**src/rtl/dz_countdown.sv**
```systemverilog
// dz_countdown: one-second countdown sequencer feeding the dot-matrix display.
// Divides clk by TICK_DIV to make a count tick and steps num from START_VAL
// down to 0, with start/restart, pause/resume and a one-cycle done pulse.
// Optional feature macro: DZ_COUNTDOWN_AUTORELOAD_EN -- when defined, DONE
// runs the prescaler for one more tick period and then reloads START_VAL and
// returns to RUN, looping indefinitely. When undefined, DONE holds num at 0
// until start or reset.
module dz_countdown #(
    parameter int TICK_DIV  = 1000,
    parameter int START_VAL = 5
) (
    input  logic       clk,
    input  logic       rst,
    input  logic       start,
    input  logic       pause,
    output logic [2:0] num,
    output logic       running,
    output logic       done
);

    // Prescaler is ceil(log2(TICK_DIV)) bits; TICK_DIV >= 2 keeps this >= 1.
    localparam int PW = (TICK_DIV > 1) ? $clog2(TICK_DIV) : 1;
    localparam logic [PW-1:0] PRESC_LAST = PW'(TICK_DIV - 1);
    localparam logic [2:0]    LOAD_VAL   = 3'(START_VAL);

    typedef enum logic [1:0] {
        IDLE  = 2'd0,
        RUN   = 2'd1,
        PAUSE = 2'd2,
        DONE  = 2'd3
    } state_t;

    state_t        state;
    state_t        state_nxt;
    logic [PW-1:0] presc;
    logic [PW-1:0] presc_nxt;
    logic [2:0]    num_nxt;
    logic          running_nxt;
    logic          done_nxt;
    logic          tick;
    logic          last_step;

    // Decrement that saturates at zero so num can never wrap to 7.
    function automatic logic [2:0] sat_dec(input logic [2:0] val);
        if (val == 3'd0) begin
            return 3'd0;
        end
        return val - 3'd1;
    endfunction

    // A tick is only meaningful while counting in RUN.
    assign tick      = (state == RUN) && (presc == PRESC_LAST);
    // The tick that brings num to 0 ends the run (num==0 is treated the same
    // so a corrupted count still terminates instead of underflowing).
    assign last_step = (num <= 3'd1);

    // Next-state, next-count and next-prescaler selection.
    always_comb begin
        state_nxt = state;
        presc_nxt = presc;
        num_nxt   = num;
        done_nxt  = 1'b0;

        case (state)
            IDLE: begin
                // Waiting for start; pause has no meaning here.
            end

            RUN: begin
                // The prescaler advances on every RUN cycle, including the one
                // in which pause is seen, so run time excludes only PAUSE cycles.
                if (tick) begin
                    presc_nxt = '0;
                    num_nxt   = sat_dec(num);
                    if (last_step) begin
                        // Reaching zero wins over a simultaneous pause.
                        state_nxt = DONE;
                        done_nxt  = 1'b1;
                    end else if (pause) begin
                        state_nxt = PAUSE;
                    end
                end else begin
                    presc_nxt = presc + PW'(1);
                    if (pause) begin
                        state_nxt = PAUSE;
                    end
                end
            end

            PAUSE: begin
                // Prescaler and num are frozen; resume from where we stopped.
                if (pause) begin
                    state_nxt = RUN;
                end
            end

            DONE: begin
`ifdef DZ_COUNTDOWN_AUTORELOAD_EN
                // Hold 0 for one tick period, then reload and run again.
                if (presc == PRESC_LAST) begin
                    state_nxt = RUN;
                    num_nxt   = LOAD_VAL;
                    presc_nxt = '0;
                end else begin
                    presc_nxt = presc + PW'(1);
                end
`else
                // Hold 0 until start or reset.
`endif
            end

            default: begin
                state_nxt = IDLE;
                num_nxt   = LOAD_VAL;
                presc_nxt = '0;
            end
        endcase

        // start (re)loads the count from any state and beats pause and tick.
        if (start) begin
            state_nxt = RUN;
            num_nxt   = LOAD_VAL;
            presc_nxt = '0;
            done_nxt  = 1'b0;
        end

        running_nxt = (state_nxt == RUN);
    end

    // State, count, prescaler and registered outputs; reset has priority.
    always_ff @(posedge clk) begin
        if (!rst) begin
            state   <= IDLE;
            num     <= LOAD_VAL;
            presc   <= '0;
            running <= 1'b0;
            done    <= 1'b0;
        end else begin
            state   <= state_nxt;
            num     <= num_nxt;
            presc   <= presc_nxt;
            running <= running_nxt;
            done    <= done_nxt;
        end
    end

endmodule

```
**config.mk**
```make
export PLATFORM = asap7
export DESIGN_NAME = dz_countdown
export DESIGN_NICKNAME = d
export VERILOG_FILES = /design/src/rtl/dz_countdown.sv
export SDC_FILE = /design/constraint.sdc
export NUM_CORES = 1
export LEC_CHECK = 0
export BUFFER_PORTS_ARGS = -buffer_cell BUFx2_ASAP7_75t_R
export CAP_MARGIN = 10
export CORE_MARGIN = 0.5
export CORE_UTILIZATION = 52
export CORNER = BC
export CTS_CLUSTER_SIZE = 25
export DETAILED_ROUTE_END_ITERATION = 7
export PLACE_DENSITY = 0.87
export SETUP_SLACK_MARGIN = 40.0
export SLEW_MARGIN = 20
export SYNTH_ARGS = -nofsm -noshare
export SYNTH_HDL_FRONTEND = slang
export SYNTH_SLANG_ARGS = --single-unit
```
**constraint.sdc**
```tcl
# times in ps, capacitances in fF
create_clock -name clk -period 160 [get_ports clk]
set_input_delay 16 -clock clk [delete_from_list [all_inputs] [get_ports clk]]
set_output_delay 16 -clock clk [all_outputs]
set_load 0.5 [all_outputs]
```
==> reports/metrics.csv, run 1 <==
stage,metric,value,unit
synthesis,top_reg_cell synth,DFFHQNx1,
timing,max-slew violations,0,
floorplanning,Starting Density,0.535,
synthesis,post-synth cell types,25,
floorplanning,Ports,9,
timing,Fin. Hold Viols,0,
final_layout,"most common cell after layout, fill and taps aside",BUFx3,
placed_design,DP Cell Count,154,
critical_path,crit end category,register,
power_and_ir_drop,Pwr Total,0.309,mW
cts,# H-tree levels,1,
final_layout,"commonest non-fill, non-tap cells in the layout","BUFx3 (23), DFFHQNx1 (15), INVx1 (14), AND3x1 (10), BUFx2 (9)",
synthesis,synth warn,1,
final_layout,Fillers,110,
timing,skew final,2.85,ps
power_and_ir_drop,PwrDens,18000,nW/um^2
cts,Worst-path clk slew,24,ps
power_and_ir_drop,Comb pwr share,0.079,
timing,Worst slew margin,0.896,
power_and_ir_drop,sequential share of power,0.528,
run_status,status,finished clean,
critical_path,WS Path Type,register to register,
final_layout,Finished Layout Cells,169,
cts,clock buffer count from CTS,3,
synthesis,Post-synth ARST share,0,
timing,fin crit period,160,ps
drt,drt wl/cell,1.36,um
floorplanning,die area,35.2,um^2
critical_path,worst-path fanout max,5,
critical_path,"Arr. time, crit path",185,ps
global_route,number of global-route vias before repair,1003,
power_and_ir_drop,internal power,0.241,mW
synthesis,post-synthesis sequential area ratio,0.392,
final_layout,Inserted Diodes,0,
final_layout,ratio of cells with drive above 1 in the final layout,0.474,
placed_design,RePlAce Congestion,0.524,
timing,setup_tns,0,ps
cts,cts hold-fix bufs,0,
drt,Avg Vias per Cell,6.02,
drt,vias,1018,
synthesis,Mapped Cells,98,
synthesis,syn_nets,102,
global_route,first-pass GRT wire length,405,um
power_and_ir_drop,Clk pwr share,0.393,
critical_path,CP startpoint kind,register,
cts,Clock Latency Late Sink,33,ps
drt,DR pass1 iterations,2,
drt,post-route ant nets,0,
synthesis,Yosys reg bits,17,
drt,# DRC,0,
final_layout,Final Util,0.728,
drt,WL final,230,um
min_path,worst min path class,primary input to register,
drt,Initial DRC Count,15,
global_route,largest net degree at the start of global routing,11,
floorplanning,core area,23.6,um^2
cts,Sink Count,17,
power_and_ir_drop,Sw Ratio,0.219,
cts,CTS tree,built,
floorplanning,row count,18,
timing,"Setup violations, final",0,
placed_design,post-DP HPWL,186,um
synthesis,Mapped Area,12.6,um^2
global_route,gr ovfl total,0,
cts,CTS Buffer Depth,2,
timing,setup repair after global routing missed its margin,yes,
power_and_ir_drop,Lkg Pwr,12.7,nW
power_and_ir_drop,Psw,0.0675,mW
floorplanning,Die X,5.93,um
timing,Worst-Margin Slew,33.3,ps
cts,Root Buffer,BUFx2,
placed_design,I/O Buffers,8,
power_and_ir_drop,VDD IR max,0.00677,V
global_route,Total Routing Usage GR,0.0912,
run,Max Cap Violations,0,
timing,part of the cycle the worst path needs,0.998,
timing,Achievable Freq,6260,MHz
floorplanning,Die Ht,5.93,um
final_layout,# nets final,138,
critical_path,Required @ worst endpoint,185,ps
synthesis,Avg Inst Size Synth,0.129,um^2
final_layout,Syn-to-layout area delta,36.0,%
## worst max-delay path, cell delays in order (launching register included)
cell and delay (ps):
DFFHQNx2 49, INVx3 9, OR4x1 34, BUFx6f 18, OR3x1 27, AOI211x1 13
## synth_stat cells, types with 2 or more instances
| master | n | area [um^2] |
|---|---|---|
| OAI21x1 | 3 | 0.350 |
| AND4x1 | 2 | 0.204 |
| OR5x1 | 2 | 0.233 |
| AO31x2 | 2 | 0.467 |
| AOI211x1 | 2 | 0.350 |
| INVx1 | 17 | 0.744 |
| NAND2x1 | 5 | 0.437 |
| OA211x2 | 2 | 0.233 |
| OR3x1 | 7 | 0.612 |
| AND2x2 | 4 | 0.350 |
| OR4x1 | 4 | 0.408 |
| OR4x2 | 3 | 0.350 |
| AO21x1 | 3 | 0.262 |
| DFFHQNx1 | 17 | 4.96 |
| AND3x1 | 10 | 0.875 |
| NOR2x1 | 2 | 0.175 |
| OA21x2 | 4 | 0.408 |
| OR2x2 | 2 | 0.175 |
## state kept, by name (all words and copies together) (netlist names)
signal / cells
running: 1
num: 3
presc: 10
done: 1
state: 2
## power by group through the flow
stage / Combinational (mW) / Sequential [mW] / Clock (mW)
after global routing: 0.0252 / 0.163 / 0.125
final: 0.0243 / 0.163 / 0.121
after CTS: 0.0241 / 0.163 / 0.121
after detailed placement: 0.0231 / 0.169 / 0
after global placement: 0.0224 / 0.169 / 0
after floorplan: 0.0152 / 0.169 / 0
## cell type report
type / instances / area (um^2) / area share
timing repair buffer: 33 / 3.00 / 0.175
clock buffer: 4 / 0.452 / 0.0263
sequential: 17 / 4.99 / 0.290
tap: 36 / 1.05 / 0.0611
inverter: 17 / 0.802 / 0.0466
multi-input combinational: 62 / 6.90 / 0.401
## metal layers
metal | part of all wire | vias to the layer above | global-route usage | wire length, um
M5 | 0.013 | 0 | 0.0240 | 3
M7 | 0 | - | 0 | 0
M3 | 0.56 | 50 | 0.206 | 129
M1 | - | 413 | - | -
M4 | 0.065 | 9 | 0.0220 | 15
M2 | 0.35 | 546 | 0.188 | 81
M6 | 0 | 0 | 0 | 0
## per-stage QoR
stage / cell area (um^2) / worst slack (ps) / hold slack, ps
after global routing: 17.2 / -3.53 / 2.10
after detailed placement: 15.6 / -6.58 / 39.6
after CTS: 16.9 / 1.28 / 1.58
after floorplan: 12.9 / -5.96 / 20.1
final: 17.2 / 0.248 / 1.90
after global placement: 15.6 / -3.73 / 39.0
## final timing paths
kind	from	to	slack [ps]	cells past startpoint
setup / recovery	state[1]	state[0]	0.2	5
setup reg to reg	state[1]	state[0]	0.2	5
hold reg to reg	presc[2]	presc[2]	54	2
hold / removal	rst	state[0]	2	3
## cells by family (layout without fill, tap and decap cells)
family          after synthesis  in the layout  synth area share
simple gates                 43             43             0.324
buf+inv                      19             54            0.0761
compound gates               17             17             0.182
flops                        17             17             0.392
xor+xnor                      2              2            0.0254
## repair_timing
action | in CTS | in global routing
pin swaps | 16 | 2
resized for setup | 5 | 3
endpoints found under the hold margin | 0 | 0
endpoints found under the setup margin | 19 | 19
cloned | 0 | 0
setup buffers | 8 | 3
Note: power is estimated with default switching activity, not from simulation.
==> run 2: changes to the inputs <==
Settings changed: CELL_PAD_IN_SITES_DETAIL_PLACEMENT set to 0, CELL_PAD_IN_SITES_GLOBAL_PLACEMENT set to 1, CORE_UTILIZATION 52 to 41, PLACE_DENSITY 0.87 to 0.86.
==> run 2 against run 1 <==
Count of clock-buffer cells in the layout did not move. Cell area increased by 0.17%. Critical endpoint unchanged. Critical path depth fell by 1. Routed wire length decreased by 4.8%. Largest power group unchanged.
==> reports/metrics.csv, run 2 (synthesis gave the netlist of run 1 again) <==
stage,metric,value,unit,change
final_layout,# nets final,136,,was 138
timing,skew final,3.18,ps,was 2.85 ps
final_layout,Finished Layout Cells,171,,was 169
timing,Worst-Margin Slew,31.8,ps,was 33.3 ps
timing,"Setup violations, final",0,,unchanged
critical_path,largest stage delay on the critical path,41,ps,was 49 ps
drt,drt wl/cell,1.28,um,was 1.36 um
placed_design,I/O Buffers,8,,unchanged
timing,Achievable Freq,6250,MHz,was 6260 MHz
critical_path,CP dominant cell by count,OR3x1,,
drt,Initial DRC Count,10,,was 15
drt,Avg Vias per Cell,5.57,,was 6.02
run_status,status,finished clean,,unchanged
timing,max-slew violations,0,,unchanged
final_layout,Inserted Diodes,0,,unchanged
critical_path,"Arr. time, crit path",183,ps,was 185 ps
timing,setup repair after global routing missed its margin,yes,,unchanged
floorplanning,Ports,9,,unchanged
final_layout,ratio of cells with drive above 1 in the final layout,0.473,,was 0.474
timing,Fin. Hold Viols,0,,unchanged
global_route,number of global-route vias before repair,925,,"was 1,003"
critical_path,Worst Reg-to-Reg Cells,4,,was 5
timing,fin crit period,160,ps,about the same
cts,CTS tree,built,,unchanged
cts,clock buffer count from CTS,3,,unchanged
global_route,largest net degree at the start of global routing,11,,unchanged
final_layout,Largest Register,presc,,unchanged
critical_path,CP startpoint kind,register,,unchanged
timing,setup_tns,0,ps,unchanged
final_layout,Syn-to-layout area delta,36.2,%,was 36.0%
timing,final worst-path setup slack,0.119,ps,was 0.248 ps
placed_design,Setup WS pre-CTS,-10.2,ps,was -6.58 ps
critical_path,WS Path Type,register to register,,unchanged
critical_path,Required @ worst endpoint,183,ps,was 185 ps
floorplanning,Die Ht,6.55,um,was 5.93 um
cts,cts hold-fix bufs,0,,unchanged
timing,hold slack,2.18,ps,was 1.90 ps
final_layout,"commonest non-fill, non-tap cells in the layout","BUFx3 (21), DFFHQNx1 (15), INVx1 (14), AND3x1 (10), BUFx2 (9)",,"was BUFx3 (23), DFFHQNx1 (15), INVx1 (14), AND3x1 (10), BUFx2 (9)"
run,Max Cap Violations,0,,unchanged
cts,Sink Count,17,,unchanged
global_route,Total Routing Usage GR,0.0679,,was 0.0912
final_layout,"most common cell after layout, fill and taps aside",BUFx3,,unchanged
drt,DR pass1 iterations,2,,unchanged
final_layout,area occupied by multi-input gates,6.95,um^2,was 6.90 um^2
drt,WL final,219,um,was 230 um
cts,# H-tree levels,1,,unchanged
drt,vias,953,,"was 1,018"
final_layout,Seq. cell area,4.99,um^2,unchanged
power_and_ir_drop,Lkg Pwr,12.3,nW,was 12.7 nW
final_layout,Fillers,168,,was 110
global_route,gr ovfl total,0,,unchanged
drt,# DRC,0,,unchanged
min_path,Min-Delay Path Depth,3,,unchanged
drt,post-route ant nets,0,,unchanged
floorplanning,Starting Density,0.425,,was 0.535
final_layout,Final Cell Area,17.2,um^2,about the same
final_layout,biggest regs,"presc x10, num x3, state x2",,unchanged
critical_path,crit end category,register,,unchanged
cts,Worst-path clk slew,24,ps,about the same
critical_path,worst-path fanout max,7,,was 5
critical_path,"Slowest-stage cell, CP",DFFHQNx1,,was DFFHQNx2
cts,CTS Buffer Depth,2,,unchanged
power_and_ir_drop,VDD IR max,0.00606,V,was 0.00677 V
global_route,first-pass GRT wire length,369,um,was 405 um
min_path,worst min path class,primary input to register,,unchanged
floorplanning,row count,20,,was 18
critical_path,crit-path cells,OR3x1 > OR4x2 > OR3x1 > AOI211x1,,was INVx3 > OR4x1 > BUFx6f > OR3x1 > AOI211x1
placed_design,DP Cell Count,160,,was 154
floorplanning,core area,29.7,um^2,was 23.6 um^2
floorplanning,Die X,6.55,um,was 5.93 um
placed_design,post-DP HPWL,170,um,was 186 um
final_layout,Final Util,0.579,,was 0.728
power_and_ir_drop,Pwr Total,0.310,mW,was 0.309 mW
final_layout,max reg flops,10,,unchanged
power_and_ir_drop,PwrDens,18000,nW/um^2,about the same
timing,part of the cycle the worst path needs,0.999,,was 0.998
cts,Clock Latency Late Sink,34,ps,was 33 ps
placed_design,area post-placement,15.9,um^2,was 15.6 um^2
floorplanning,die area,42.9,um^2,was 35.2 um^2
cts,Root Buffer,BUFx2,,unchanged
placed_design,RePlAce Congestion,0.482,,was 0.524
timing,Worst slew margin,0.901,,was 0.896
run 2: cell count changes in the layout (fill, tap and decap cells not counted), sizes merged:
cell	delta
BUF	-2
run 2: layout make-up:
cell class / instances / area share
multi-input cells: 62 / 0.404
flip-flops and latches: 17 / 0.290
repair buffers: 31 / 0.166
well taps: 40 / 0.0677
inverters: 17 / 0.0466
clock buffers: 4 / 0.0262
run 2: path summary, 6_finish.rpt:
| check | from | endpoint | slack (ps) |
|---|---|---|---|
| setup / recovery | presc[8] | state[0] | 0.1 |
| hold / removal | start | num[1] | 2 |
| setup reg to reg | presc[8] | state[0] | 0.1 |
| hold reg to reg | presc[0] | presc[0] | 56 |
run 2: report_power, final:
group / internal [mW] / switching [mW] / leakage, nW
clock: 0.0675 / 0.0540 / 0.359
combinational: 0.0138 / 0.0121 / 9.14
sequential: 0.161 / 0.00161 / 2.80
total: 0.243 / 0.0677 / 12.3
run 2: per-layer routing:
layer	wire [um]	part of all wire	vias to the layer above	GRT usage
M1	-	-	409	-
M2	90	0.41	511	0.144
M3	117	0.53	24	0.147
M4	6	0.027	9	0.0179
M5	5	0.023	0	0.0204
M6	0	0	0	0
M7	0	0	-	0
run 2: worst max-delay path: cells and delay by family (launching register included):
| family | cells | cell delay, ps |
|---|---|---|
| AOI/OAI and AO/OA | 1 | 12 |
| DFF | 1 | 41 |
| and+or+nand+nor | 3 | 94 |
run 2: what timing repair did:
action	CTS	global route
pin swaps	16	5
hold endpoints to repair	0	0
setup endpoints to repair	19	19
cloned	0	0
setup buffers	5	2
resized for setup	3	5
==> run 3: changes to the inputs <==
Settings changed: CORE_UTILIZATION 41 to 40, PLACE_DENSITY 0.86 to 0.85.
==> run 3 against run 2 <==
Via count increased by 1.5%. Highest routed layer unchanged. Sequential power barely moved. Critical path type unchanged. Maximum frequency grew 0.19%.
==> reports/metrics.csv, run 3 (synthesis gave the netlist of run 1 again) <==
stage,metric,value,unit,change
final_layout,Finished Layout Cells,172,,was 171
drt,WL final,220,um,was 219 um
floorplanning,Die X,6.62,um,was 6.55 um
timing,Worst-Margin Slew,29.5,ps,was 31.8 ps
drt,vias,967,,was 953
cts,Worst-path clk slew,22,ps,was 24 ps
critical_path,Critical Path End,state[0],,unchanged
critical_path,R2R Path Start,presc[8],,unchanged
critical_path,CP dominant cell by count,OR3x1,,unchanged
cts,CTS tree,built,,unchanged
critical_path,crit-path cells,OR3x1 > OR4x2 > OR3x1 > AOI211x1,,unchanged
global_route,Total Routing Usage GR,0.0703,,was 0.0679
floorplanning,die area,43.8,um^2,was 42.9 um^2
timing,Achievable Freq,6270,MHz,was 6250 MHz
final_layout,ratio of cells with drive above 1 in the final layout,0.470,,was 0.473
placed_design,post-DP HPWL,169,um,was 170 um
min_path,worst min path class,primary input to register,,unchanged
drt,DR pass1 iterations,3,,was 2
timing,part of the cycle the worst path needs,0.997,,was 0.999
floorplanning,Die Ht,6.62,um,was 6.55 um
drt,Initial DRC Count,19,,was 10
floorplanning,Starting Density,0.421,,was 0.425
cts,CTS Buffer Depth,2,,unchanged
final_layout,Final Cell Area,17.1,um^2,was 17.2 um^2
drt,post-route ant nets,0,,unchanged
global_route,M4 global-route usage,0.0147,,was 0.0179
timing,final worst-path setup slack,0.418,ps,was 0.119 ps
final_layout,"most common cell after layout, fill and taps aside",BUFx3,,unchanged
cts,cts hold-fix bufs,0,,unchanged
critical_path,Required @ worst endpoint,183,ps,about the same
critical_path,WS Path Type,register to register,,unchanged
cts,Root Buffer,BUFx2,,unchanged
final_layout,"commonest non-fill, non-tap cells in the layout","BUFx3 (21), DFFHQNx1 (15), INVx1 (14), AND3x1 (10), BUFx2 (10)",,"was BUFx3 (21), DFFHQNx1 (15), INVx1 (14), AND3x1 (10), BUFx2 (9)"
final_layout,Largest Register,presc,,unchanged
timing,setup repair after global routing missed its margin,yes,,unchanged
floorplanning,row count,20,,unchanged
placed_design,DP Cell Count,161,,was 160
cts,clock buffer count from CTS,3,,unchanged
final_layout,max reg flops,10,,unchanged
power_and_ir_drop,PwrDens,16000,nW/um^2,"was 18,000 nW/um^2"
cts,Clock Latency Late Sink,33,ps,was 34 ps
drt,# DRC,0,,unchanged
timing,setup_tns,0,ps,unchanged
global_route,largest net degree at the start of global routing,10,,was 11
critical_path,Worst R2R Setup Slack,0.4,ps,was 0.1 ps
placed_design,area post-placement,16.0,um^2,was 15.9 um^2
global_route,M2 Usage GRT,0.152,,was 0.144
critical_path,"Slowest-stage cell, CP",DFFHQNx1,,unchanged
placed_design,I/O Buffers,8,,unchanged
critical_path,worst-path fanout max,7,,unchanged
timing,"Setup violations, final",0,,unchanged
final_layout,Final Util,0.571,,was 0.579
timing,skew final,1.93,ps,was 3.18 ps
cts,Sink Count,17,,unchanged
cts,# H-tree levels,1,,unchanged
placed_design,Setup WS pre-CTS,-5.40,ps,was -10.2 ps
critical_path,largest stage delay on the critical path,41,ps,about the same
critical_path,reg-to-reg endpoint,state[0],,unchanged
critical_path,crit end category,register,,unchanged
critical_path,Worst Reg-to-Reg Cells,4,,unchanged
final_layout,biggest regs,"presc x10, num x3, state x2",,unchanged
global_route,first-pass GRT wire length,387,um,was 369 um
power_and_ir_drop,VDD IR max,0.00621,V,was 0.00606 V
run,Max Cap Violations,0,,unchanged
timing,Fin. Hold Viols,0,,unchanged
final_layout,Inserted Diodes,0,,unchanged
timing,fin crit period,160,ps,about the same
power_and_ir_drop,Lkg Pwr,12.2,nW,was 12.3 nW
placed_design,RePlAce Congestion,0.518,,was 0.482
critical_path,CP Launch Point,presc[8],,unchanged
global_route,gr ovfl total,0,,unchanged
global_route,busiest grt layer,M2,,was M3
timing,max-slew violations,0,,unchanged
run_status,status,finished clean,,unchanged
drt,Avg Vias per Cell,5.62,,was 5.57
critical_path,"Arr. time, crit path",183,ps,about the same
final_layout,# nets final,137,,was 136
drt,drt wl/cell,1.28,um,about the same
global_route,number of global-route vias before repair,964,,was 925
critical_path,CP startpoint kind,register,,unchanged
final_layout,Syn-to-layout area delta,35.6,%,was 36.2%
floorplanning,core area,30.0,um^2,was 29.7 um^2
timing,Worst slew margin,0.908,,was 0.901
floorplanning,Ports,9,,unchanged
global_route,M3 GRT Util,0.149,,was 0.147
[run 3: cell types whose count changed in the layout (fill, tap and decap cells not counted)]
cell    change
NOR2x1      +1
BUFx2       +1
NOR2x2      -1
BUFx12      -1
BUFx6f      +1
[run 3: timing repair]
action,in CTS,in global routing
setup endpoints to repair,19,20
hold endpoints to repair,0,0
pin swaps,13,7
gates resized for setup,9,2
setup buffers,4,3
[run 3: critical path, delay by kind of cell, from the launching register on]
family / cells / cell delay, ps
flops: 1 / 41
simple gates: 3 / 96
compound gates: 1 / 12
[run 3: cell type report]
| cell class | count | area [um^2] |
|---|---|---|
| Clock buffer | 4 | 0.292 |
| Fill cell | 147 | 12.9 |
| Inverter | 17 | 0.802 |
| Multi-Input combinational cell | 62 | 6.90 |
| Sequential cell | 17 | 4.99 |
| Tap cell | 40 | 1.17 |
| Timing Repair Buffer | 32 | 3.00 |
[run 3: power breakdown]
| part | total [mW] | internal (mW) | switching, mW |
|---|---|---|---|
| clock | 0.0845 | 0.0334 | 0.0510 |
| combinational | 0.0277 | 0.0150 | 0.0127 |
| sequential | 0.163 | 0.161 | 0.00137 |
| total | 0.275 | 0.210 | 0.0651 |
[run 3: layer usage]
layer	routed length [um]	vias up
M1	-	411
M2	88	505
M3	113	43
M4	11	8
M5	6	0
M6	0	0
M7	0	-
[run 3: worst min-delay path by stage]
stage,startpoint,endpoint,cells past startpoint
floorplan,rst,state[0],2
global placement,rst,state[0],3
detailed placement,rst,state[0],3
CTS,rst,state[0],3
global route,rst,state[0],3
finish,rst,state[0],3
[run 3: per-stage QoR]
step                hold WS (ps)  power (mW)
floorplan                   20.1       0.184
global placement            38.7       0.192
detailed placement          39.8       0.192
CTS                         1.99       0.276
global route                1.60       0.283
finish                      2.44       0.275
